<file path="config.mk">
export PLATFORM = asap7
export DESIGN_NAME = instr_queue
export DESIGN_NICKNAME = d
export VERILOG_FILES = /design/src/rtl/instr_queue_pkg.sv /design/src/rtl/instr_queue_fifo.sv /design/src/rtl/instr_queue.sv
export SDC_FILE = /design/constraint.sdc
export NUM_CORES = 1
export LEC_CHECK = 0
export BUFFER_PORTS_ARGS = -buffer_cell BUFx3_ASAP7_75t_R
export CORE_MARGIN = 1
export CORE_UTILIZATION = 40
export CORNER = WC
export DETAILED_ROUTE_END_ITERATION = 8
export GPL_ROUTABILITY_DRIVEN = 0
export PLACE_DENSITY_LB_ADDON = 0.15
export SLEW_MARGIN = 10
export SYNTH_ARGS = -nofsm -noshare
export SYNTH_HDL_FRONTEND = slang
export SYNTH_HIERARCHICAL = 1
export SYNTH_MINIMUM_KEEP_SIZE = 0
export SYNTH_SLANG_ARGS = --single-unit
</file>
<file path="constraint.sdc">
# times in ps, capacitances in fF
create_clock -name clk -period 432 [get_ports clk]
set_input_delay 0 -clock clk [delete_from_list [all_inputs] [get_ports clk]]
set_output_delay 0 -clock clk [all_outputs]
set_load 0.5 [all_outputs]
</file>
<file path="src/rtl/instr_queue_pkg.sv">
// Shared constants for the decoded-instruction queue between DECODER and execute.
package instr_queue_pkg;

    localparam int INSTR_W   = 32;
    localparam int ADR_W     = 20;
    localparam int FADR_W    = 21;
    localparam int DEPTH_DEF = 4;

    function automatic int cnt_w(input int depth);
        return $clog2(depth) + 1;
    endfunction

endpackage

</file>
<file path="src/rtl/instr_queue_fifo.sv">
// Instruction storage ring: entries, read/write pointers and occupancy.
import instr_queue_pkg::*;

module instr_queue_fifo #(
    parameter int DEPTH = DEPTH_DEF,
    parameter int IW    = INSTR_W
) (
    input  logic                    clk,
    input  logic                    rst_n,
    input  logic                    push,
    input  logic                    pop,
    input  logic                    clr,
    input  logic [IW-1:0]           din,
    output logic [IW-1:0]           dout,
    output logic [cnt_w(DEPTH)-1:0] count,
    output logic [cnt_w(DEPTH)-1:0] count_nxt
);

    localparam int PW = $clog2(DEPTH);
    localparam int CW = cnt_w(DEPTH);

    logic [IW-1:0] mem_q [DEPTH];
    logic [IW-1:0] mem_d [DEPTH];
    logic [PW-1:0] wptr_q, wptr_d;
    logic [PW-1:0] rptr_q, rptr_d;
    logic [CW-1:0] count_q, count_d;

    always_comb begin
        count_nxt = count_q + CW'(push) - CW'(pop);
        mem_d     = mem_q;
        wptr_d    = wptr_q;
        rptr_d    = rptr_q;
        count_d   = count_nxt;
        if (push) begin
            mem_d[wptr_q] = din;
            wptr_d        = wptr_q + PW'(1);
        end
        if (pop) begin
            rptr_d = rptr_q + PW'(1);
        end
        // Clear wins; stale entry contents are harmless once count is 0.
        if (clr) begin
            wptr_d  = '0;
            rptr_d  = '0;
            count_d = '0;
        end
    end

    always_ff @(posedge clk) begin
        if (!rst_n) begin
            wptr_q  <= '0;
            rptr_q  <= '0;
            count_q <= '0;
        end else begin
            wptr_q  <= wptr_d;
            rptr_q  <= rptr_d;
            count_q <= count_d;
        end
    end

    always_ff @(posedge clk) begin
        mem_q <= mem_d;
    end

    assign dout  = mem_q[rptr_q];
    assign count = count_q;

endmodule

</file>
<file path="src/rtl/instr_queue.sv">
// Pulls decoded instructions from DECODER over reqi/acki and issues them
// to execute with valid/ready; sigflush drops everything buffered.
import instr_queue_pkg::*;

module instr_queue #(
    parameter int DEPTH = DEPTH_DEF,
    parameter int IW    = INSTR_W
) (
    input  logic                      clk,
    input  logic                      rst_n,
    output logic                      reqi,
    input  logic                      acki,
    input  logic [IW-1:0]             instr,
    input  logic                      sigflush,
    output logic                      issue_valid,
    output logic [IW-1:0]             issue_instr,
    input  logic                      issue_ready,
    output logic [$clog2(DEPTH):0]    count
);

    localparam int CW = cnt_w(DEPTH);
    localparam logic [CW-1:0] FULL = CW'(DEPTH);

    logic          reqi_q, reqi_d;
    logic          push, pop;
    logic [CW-1:0] fifo_count, count_nxt;

    assign push        = reqi_q && acki;
    assign pop         = issue_valid && issue_ready;
    assign issue_valid = (fifo_count != '0);
    assign count       = fifo_count;
    assign reqi        = reqi_q;

    // Request only when the next occupancy still has room, so a push
    // can never land on a full queue.
    always_comb begin
        reqi_d = (count_nxt < FULL) && !sigflush;
    end

    always_ff @(posedge clk) begin
        if (!rst_n) begin
            reqi_q <= 1'b0;
        end else begin
            reqi_q <= reqi_d;
        end
    end

    instr_queue_fifo #(
        .DEPTH (DEPTH),
        .IW    (IW)
    ) u_fifo (
        .clk       (clk),
        .rst_n     (rst_n),
        .push      (push),
        .pop       (pop),
        .clr       (sigflush),
        .din       (instr),
        .dout      (issue_instr),
        .count     (fifo_count),
        .count_nxt (count_nxt)
    );

endmodule

</file>
* Word-level counts from Yosys, hierarchy flattened
Cells that the tools add are included.
** Storage, ports and cells
- Bits in registers :: 136
- Bits of input ports :: 37
- Logic and storage cells :: 32
** Operators by class
- $add $sub $neg :: 4
- Order comparisons :: 4
- Multiplexer cells :: 6
- Bitwise gates (word level) :: 3
- Reduce and logical (&&, ||, !) cells :: 7
** Operators with widths (count)
- bitwise mux 128 bit :: 1
- two-way mux 32 bit :: 3
- binary-select mux 32 bit (select 2 bit) :: 1
- demux 32 bit (select 2 bit) :: 1
- >= comparator 3 bit (second input constant) :: 2
- NOT 2 -> 3 bit :: 2
- adder 2 x 1 -> 2 bit (second input constant) :: 2
- logical AND 1 bit :: 4
- adder 3 x 1 -> 3 bit :: 1
- less-than comparator 3 x 1 -> 1 bit (second input constant) :: 1
- less-than comparator 3 bit (second input constant) :: 1
- nonzero test 3 bit :: 1
- subtractor 3 x 1 -> 3 bit :: 1
- OR reduction 2 bit :: 1
- zero test 1 bit :: 1
- NOT 1 bit :: 1

* Depth between registers and ports, before layout
Gate-level depths: netlist of run 1.
- Word-level depth :: 6
- Mapped depth :: 10
- Depth with buffers taken out :: 10

* Cells and area by module
Netlist of run 1, hierarchy kept.
** By module, submodules not included
- instr_queue_fifo :: instances 1, cells each 747, area each 93.793 sq um
- instr_queue :: instances 1, cells each 8, area each 0.846 sq um

* Least setup slack after synthesis of run 1
OpenSTA, ideal clock, no wires.
- Kind :: flip-flop to flip-flop
- Start point :: register u_fifo.count_q[1] (netlist: u_fifo/count[1])
- End point :: register reqi_q (netlist: reqi)
- Arrival :: 455.6 ps
- Setup slack :: -53.0 ps
- Cell stages (with the launch flop) :: 11
- Buffers on the path :: 0
- Period minus slack after synthesis :: 485.0 ps
- Cells stage by stage :: DFFHQNx1 INVx1 OR3x2 AND2x4 XNOR2x1 OR2x2 FAx1 XNOR2x2 XNOR2x2 INVx1 AND3x1
** On the way
- Cells in the longest elaborated chain, start to end :: 5
- Elaborated cells between the ends (all ways) :: 6
** RTL lines
- start, declared :: line instr_queue_fifo.sv:26 : logic [CW-1:0] count_q, count_d;
- start signal, assigned :: line instr_queue_fifo.sv:57 : count_q <= count_d;
- nonzero test 3 bit :: line instr_queue.sv:30 : assign issue_valid = (fifo_count != '0);
- named net issue_valid :: line instr_queue.sv:15 : output logic issue_valid,
- logical AND 1 bit :: line instr_queue.sv:29 : assign pop = issue_valid && issue_ready;
- named net pop :: line instr_queue.sv:25 : logic push, pop;
- subtractor 3 x 1 -> 3 bit :: line instr_queue_fifo.sv:29 : count_nxt = count_q + CW'(push) - CW'(pop);
- named net count_nxt[2] :: line instr_queue.sv:26 : logic [CW-1:0] fifo_count, count_nxt;
- less-than comparator 3 bit :: line instr_queue.sv:37 : reqi_d = (count_nxt < FULL) && !sigflush;
- logical AND 1 bit :: line instr_queue.sv:37
- end signal, assigned :: line instr_queue.sv:44 : reqi_q <= reqi_d;
- end, declared :: line instr_queue.sv:24 : logic reqi_q, reqi_d;
The timed path passes the listed nets, and every way through them passes these cells.
A chain may end at the register's enable or synchronous reset.

* Worst setup path after layout of run 1
- Start point :: register u_fifo.count_q[1] (netlist: u_fifo/count[1])
- End point :: register reqi_q (netlist: reqi)
** On the way
- Cells in the longest elaborated chain, start to end :: 5
- Elaborated cells between the ends (all ways) :: 6
** RTL lines (line)
- nonzero test 3 bit :: instr_queue.sv:30
- logical AND 1 bit :: instr_queue.sv:29
- named net pop :: instr_queue.sv:25
- subtractor 3 x 1 -> 3 bit :: instr_queue_fifo.sv:29
- named net count_nxt[2] :: instr_queue.sv:26
- less-than comparator 3 bit :: instr_queue.sv:37
- logical AND 1 bit :: instr_queue.sv:37
The timed path passes the listed nets, and every way through them passes these cells.

==> results of run 1 <==
[logic make-up after synthesis]
kind of cell | after synthesis | share of synthesized area
AO/OA/AOI/OAI | 226 | 0.236
AND/OR/NAND/NOR | 213 | 0.210
buffers and inverters | 173 | 0.123
flip-flops | 136 | 0.419
XOR/XNOR | 6 | 0.0103
adder cells (fa/ha/maj) | 1 | 0.00216
[sequential cells by signal, indices dropped and copies added, names as in the netlist]
name / cells
u_fifo/count: 3
u_fifo/mem_q: 128
reqi: 1
u_fifo/rptr_q: 2
u_fifo/wptr_q: 2
[routing by layer]
layer  global-route usage  vias to the layer above
M1                      -                     2995
M2                  0.200                     4022
M3                  0.177                      409
M4                 0.0278                       55
M5                 0.0197                        0
M6                      0                        0
M7                      0                        -
[final cells by class]
class / count / area [µm²] / area share
Sequential cell: 136 / 39.7 / 0.324
Tap cell: 112 / 3.27 / 0.0266
Clock inverter: 7 / 0.583 / 0.00475
Timing Repair Buffer: 279 / 25.7 / 0.210
Multi-Input combinational cell: 446 / 43.5 / 0.355
Inverter: 108 / 4.83 / 0.0393
Clock buffer: 25 / 5.07 / 0.0413
[critical path: stages (launching register included)]
cell and delay (ps):
DFFHQNx1 86, INVx2 17, OR3x2 57, AND2x4 32, XNOR2x1 31, OR2x2 40
FAx1 35, XNOR2x2 64, XNOR2x2 45, INVx2 12, AND3x1 35
[path summary, 6_finish.rpt]
path                    startpoint          endpoint  slack [ps]  cells after the start
setup / recovery   u_fifo/count[1]              reqi         -46                     10
hold / removal           instr[22]  u_fifo/mem_q[22]          14                      6
setup reg to reg   u_fifo/count[1]              reqi         -46                     10
hold reg to reg   u_fifo/mem_q[40]  u_fifo/mem_q[40]          78                      1
[what timing repair did]
action                                  4_1_cts  5_1_grt
resized for setup                            41       22
setup buffers                                 8       10
cloned                                        2        5
hold buffers                                137       12
endpoints found under the setup margin       82       90
hold endpoints to repair                    136        4
pin swaps                                     2        5
[synth_stat cells (all sizes together)]
library cell / instances
AND2: 6
AND3: 8
AND4: 63
AO21: 127
AOI21: 1
BUF: 65
DFFHQN: 136
FA: 1
INV: 108
NAND2: 65
NOR2: 33
OA21: 64
OA211: 32
OAI21: 2
OR2: 1
OR3: 36
OR4: 1
XNOR2: 6
[metrics by stage]
| stage | utilization | hold WS, ps |
|---|---|---|
| detailed placement | 0.436 | 35.1 |
| CTS | 0.515 | -98.5 |
| floorplan | - | 2.86 |
| global route | 0.529 | 9.07 |
| finish | 0.529 | 13.7 |
| global placement | 0.436 | 34.2 |
[where the power goes]
part / leakage [nW] / switching (mW) / internal [mW]
sequential: 366 / 0.0180 / 0.342
clock: 114 / 0.122 / 0.197
combinational: 1310 / 0.0616 / 0.120
total: 1790 / 0.201 / 0.659
==> results.cfg, run 1 <==
[routing]
wl_per_cell_um = 2.01
wl_m4_um = 181
first_pass_iters = 3
vias = 7481
drt-initial-drc-count = 137
dr_wl_m3_um = 1090
wl_m2_um = 919
ant_nets = 0
remaining_drc_errors = 0
avgViaCountPerCell = 6.72
highest_layer = M5
routed_wl_um = 2240

[setup_path]
crit_required_ps = 533
crit_fanout = 2
crit_arrival_ps = 579
crit_path_end_kind = flop
worstSetupPathType = reg2reg
start_kind = flop

[sta]
maxSlewHeadroom = 0.325
final-setup-viol-count = 55
finalHoldViolations = 0
rsz0062_at_grt = true
period_share = 1.11
tns_ps = -827
fmax_mhz = 2090
finClkSkew_ps = 7.47
slew_violations = 0
worstMarginPinSlew_ps = 216
fin_crit_ps = 478
fin_ws_ps = -46.0

[die]
core_um2 = 232
die_w_um = 17.4
ios = 74
rows = 56
dieArea_um2 = 302
die_y_um = 17.4
start_util = 0.408

[clocking]
cts-root-buf = BUFx4
numCtsBuffers = 17
cts_tree = built
clock_path_buffers = 2
cts.clk_slew.worst_paths_ps = 22
cts_sinks = 136
insertion_delay_ps = 123
h-tree-depth = 4

[synth]
yosysUniqueCellTypes = 30
syn_nets = 793
synth_area_leaders = DFFHQNx1 42%, AO21x1 8.0%, OA21x2 6.9%, AND4x1 6.8%, NAND2x1 5.9%
ys_seq_elements = 136
ys_seq_area_frac = 0.419
syn_area_per_cell_um2 = 0.125
synth_top_area_cell = DFFHQNx1
netlist_instances = 755
syn_area_um2 = 94.6
synth_top_area_share = 0.419
ys_warn_count = 33

[global_routing]
grt.total_usage = 0.0873
grt_overflow = 0
grt_pass1_vias = 7072
grt_pass1_wl_um = 3400
grt_max_degree = 69

[place]
place_ws_ps = -47.5
dp_hpwl_um = 1240
placed_cells = 908
placed_area_um2 = 101
port_buffers = 73

[cells_and_area]
final_nets = 1026
final_cell_mix = 167 x BUFx2, 133 x DFFHQNx1, 102 x INVx1
drive_gt1_frac = 0.476
syn_to_final_growth_pct = 29.7
fillers = 1204
final_area_um2 = 123
final_common_cell = BUFx2
fin_cells = 1113
num_antenna_cells = 0

[status]
status = finished, violations left
violations = setup timing

[power_and_ir_drop]
p_per_area_nw_per_um2 = 7020
ir_worst_vdd_v = 0.00306
power_mw = 0.862
leakagePower_nw = 1790

[hold_path]
hold_class = in2reg

[job]
maxCapViolations = 0
Note: power is estimated with default switching activity, not from simulation.
==> inputs of run 2 (changes only) <==
--- a/config.mk
+++ b/config.mk
@@ -12,9 +12,10 @@
 export DETAILED_ROUTE_END_ITERATION = 8
 export GPL_ROUTABILITY_DRIVEN = 0
 export PLACE_DENSITY_LB_ADDON = 0.15
-export SLEW_MARGIN = 10
+export SLEW_MARGIN = 20
 export SYNTH_ARGS = -nofsm -noshare
 export SYNTH_HDL_FRONTEND = slang
 export SYNTH_HIERARCHICAL = 1
 export SYNTH_MINIMUM_KEEP_SIZE = 0
 export SYNTH_SLANG_ARGS = --single-unit
+export TNS_END_PERCENT = 30
==> results.cfg, run 2 (synthesized netlist as in run 1, its figures left out) <==
[clocking]
cts-root-buf = BUFx4
numCtsBuffers = 17
insertion_delay_ps = 123
cts.clk_slew.worst_paths_ps = 22
h-tree-depth = 4
cts_tree = built
clock_path_buffers = 2
cts_sinks = 136

[sta]
fin_ws_ps = -46.5
period_share = 1.11
fin_crit_ps = 479
finalHoldViolations = 0
final-setup-viol-count = 90
maxSlewHeadroom = 0.322
rsz0062_at_grt = true
worstMarginPinSlew_ps = 217
fmax_mhz = 2090
slew_violations = 0
finClkSkew_ps = 7.38

[cells_and_area]
syn_to_final_growth_pct = 28.9
final_cell_mix = 163 x BUFx2, 133 x DFFHQNx1, 103 x INVx1
final_nets = 1023
drive_gt1_frac = 0.471
final_common_cell = BUFx2
regMostFlops = u_fifo/mem_q
final_util = 0.526
num_antenna_cells = 0
largest_register_ffs = 128

[die]
ios = 74
core_um2 = 232
start_util = 0.408
die_y_um = 17.4
dieArea_um2 = 302
die_w_um = 17.4
rows = 56

[global_routing]
grt_pass1_wl_um = 3400
grt.total_usage = 0.0873
grt_pass1_vias = 7069
grt_max_degree = 69
grt_overflow = 0

[setup_path]
worstSetupPathType = reg2reg
start_kind = flop
crit_arrival_ps = 579
crit_fanout = 2
reg2regPathDepth = 10
crit_path_end_kind = flop
crit_required_ps = 533

[power_and_ir_drop]
power_mw = 0.860
ir_worst_vdd_v = 0.00310
leakagePower_nw = 1770
p_per_area_nw_per_um2 = 7040

[place]
port_buffers = 73
dp_hpwl_um = 1240

[routing]
dr_wl_m3_um = 1090
vias = 7474
routed_wl_um = 2230
avgViaCountPerCell = 6.73
remaining_drc_errors = 0
drt-initial-drc-count = 126
ant_nets = 0
wl_m2_um = 927
wl_per_cell_um = 2.01
wl_m4_um = 171
first_pass_iters = 3

[job]
maxCapViolations = 0

[hold_path]
hold_depth = 6
hold_class = in2reg

[status]
status = finished, violations left
violations = setup timing
## run 2: per-stage QoR
step / area [µm²] / setup TNS (ps) / hold slack [ps] / cells / setup WS [ps]
after floorplan: 94.7 / -79.3 / 2.86 / 755 / -48.3
after global placement: 101 / -198 / 34.2 / 908 / -36.6
after detailed placement: 101 / -382 / 35.1 / 908 / -47.5
after CTS: 119 / -872 / -98.5 / 1087 / -45.4
after global routing: 122 / -2297 / 6.94 / 1110 / -58.7
final: 122 / -1414 / 11.9 / 1110 / -46.5
## run 2: power by group
| part | internal [mW] | leakage, nW | switching [mW] |
|---|---|---|---|
| clock network | 0.197 | 114 | 0.121 |
| registers | 0.342 | 366 | 0.0180 |
| logic | 0.120 | 1290 | 0.0613 |
## run 2: timing repair
item	in CTS	in global routing
gates resized for setup	37	24
endpoints found under the setup margin	82	90
hold buffers	137	12
gates cloned	2	5
pin swaps	2	3
endpoints found under the hold margin	136	4
setup buffers	8	7
## run 2: final timing paths
kind	end	slack, ps	start
worst min-delay path	reqi	12	rst_n
worst max register to register	reqi	-47	u_fifo/count[1]
worst max-delay path	reqi	-47	u_fifo/count[1]
worst min register to register	u_fifo/mem_q[40]	78	u_fifo/mem_q[40]
## run 2: area by class of cell
cell class              count  area (µm²)
multi-input cells         446        43.4
inverters                 108        4.81
clock buffers              25        5.07
clock inverters             7       0.583
flip-flops and latches    136        39.7
repair buffers            276        25.2
well taps                 112        3.27
fillers                  1207         110
## run 2: worst max-delay path, cell delays in order, from the launching register on
cell and delay [ps]:
DFFHQNx1 86, INVx2 17, OR3x2 57, AND2x4 32, XNOR2x1 31, OR2x2 40, FAx1 35, XNOR2x2 64
XNOR2x2 42, INVx1 14, AND3x1 35
## run 2: metal layers
metal / GRT usage / share of wire / vias up
M7: 0 / 0 / -
M6: 0 / 0 / 0
M5: 0.0197 / 0.019 / 0
M4: 0.0278 / 0.077 / 53
M3: 0.177 / 0.49 / 366
M2: 0.200 / 0.42 / 4066
M1: - / - / 2989
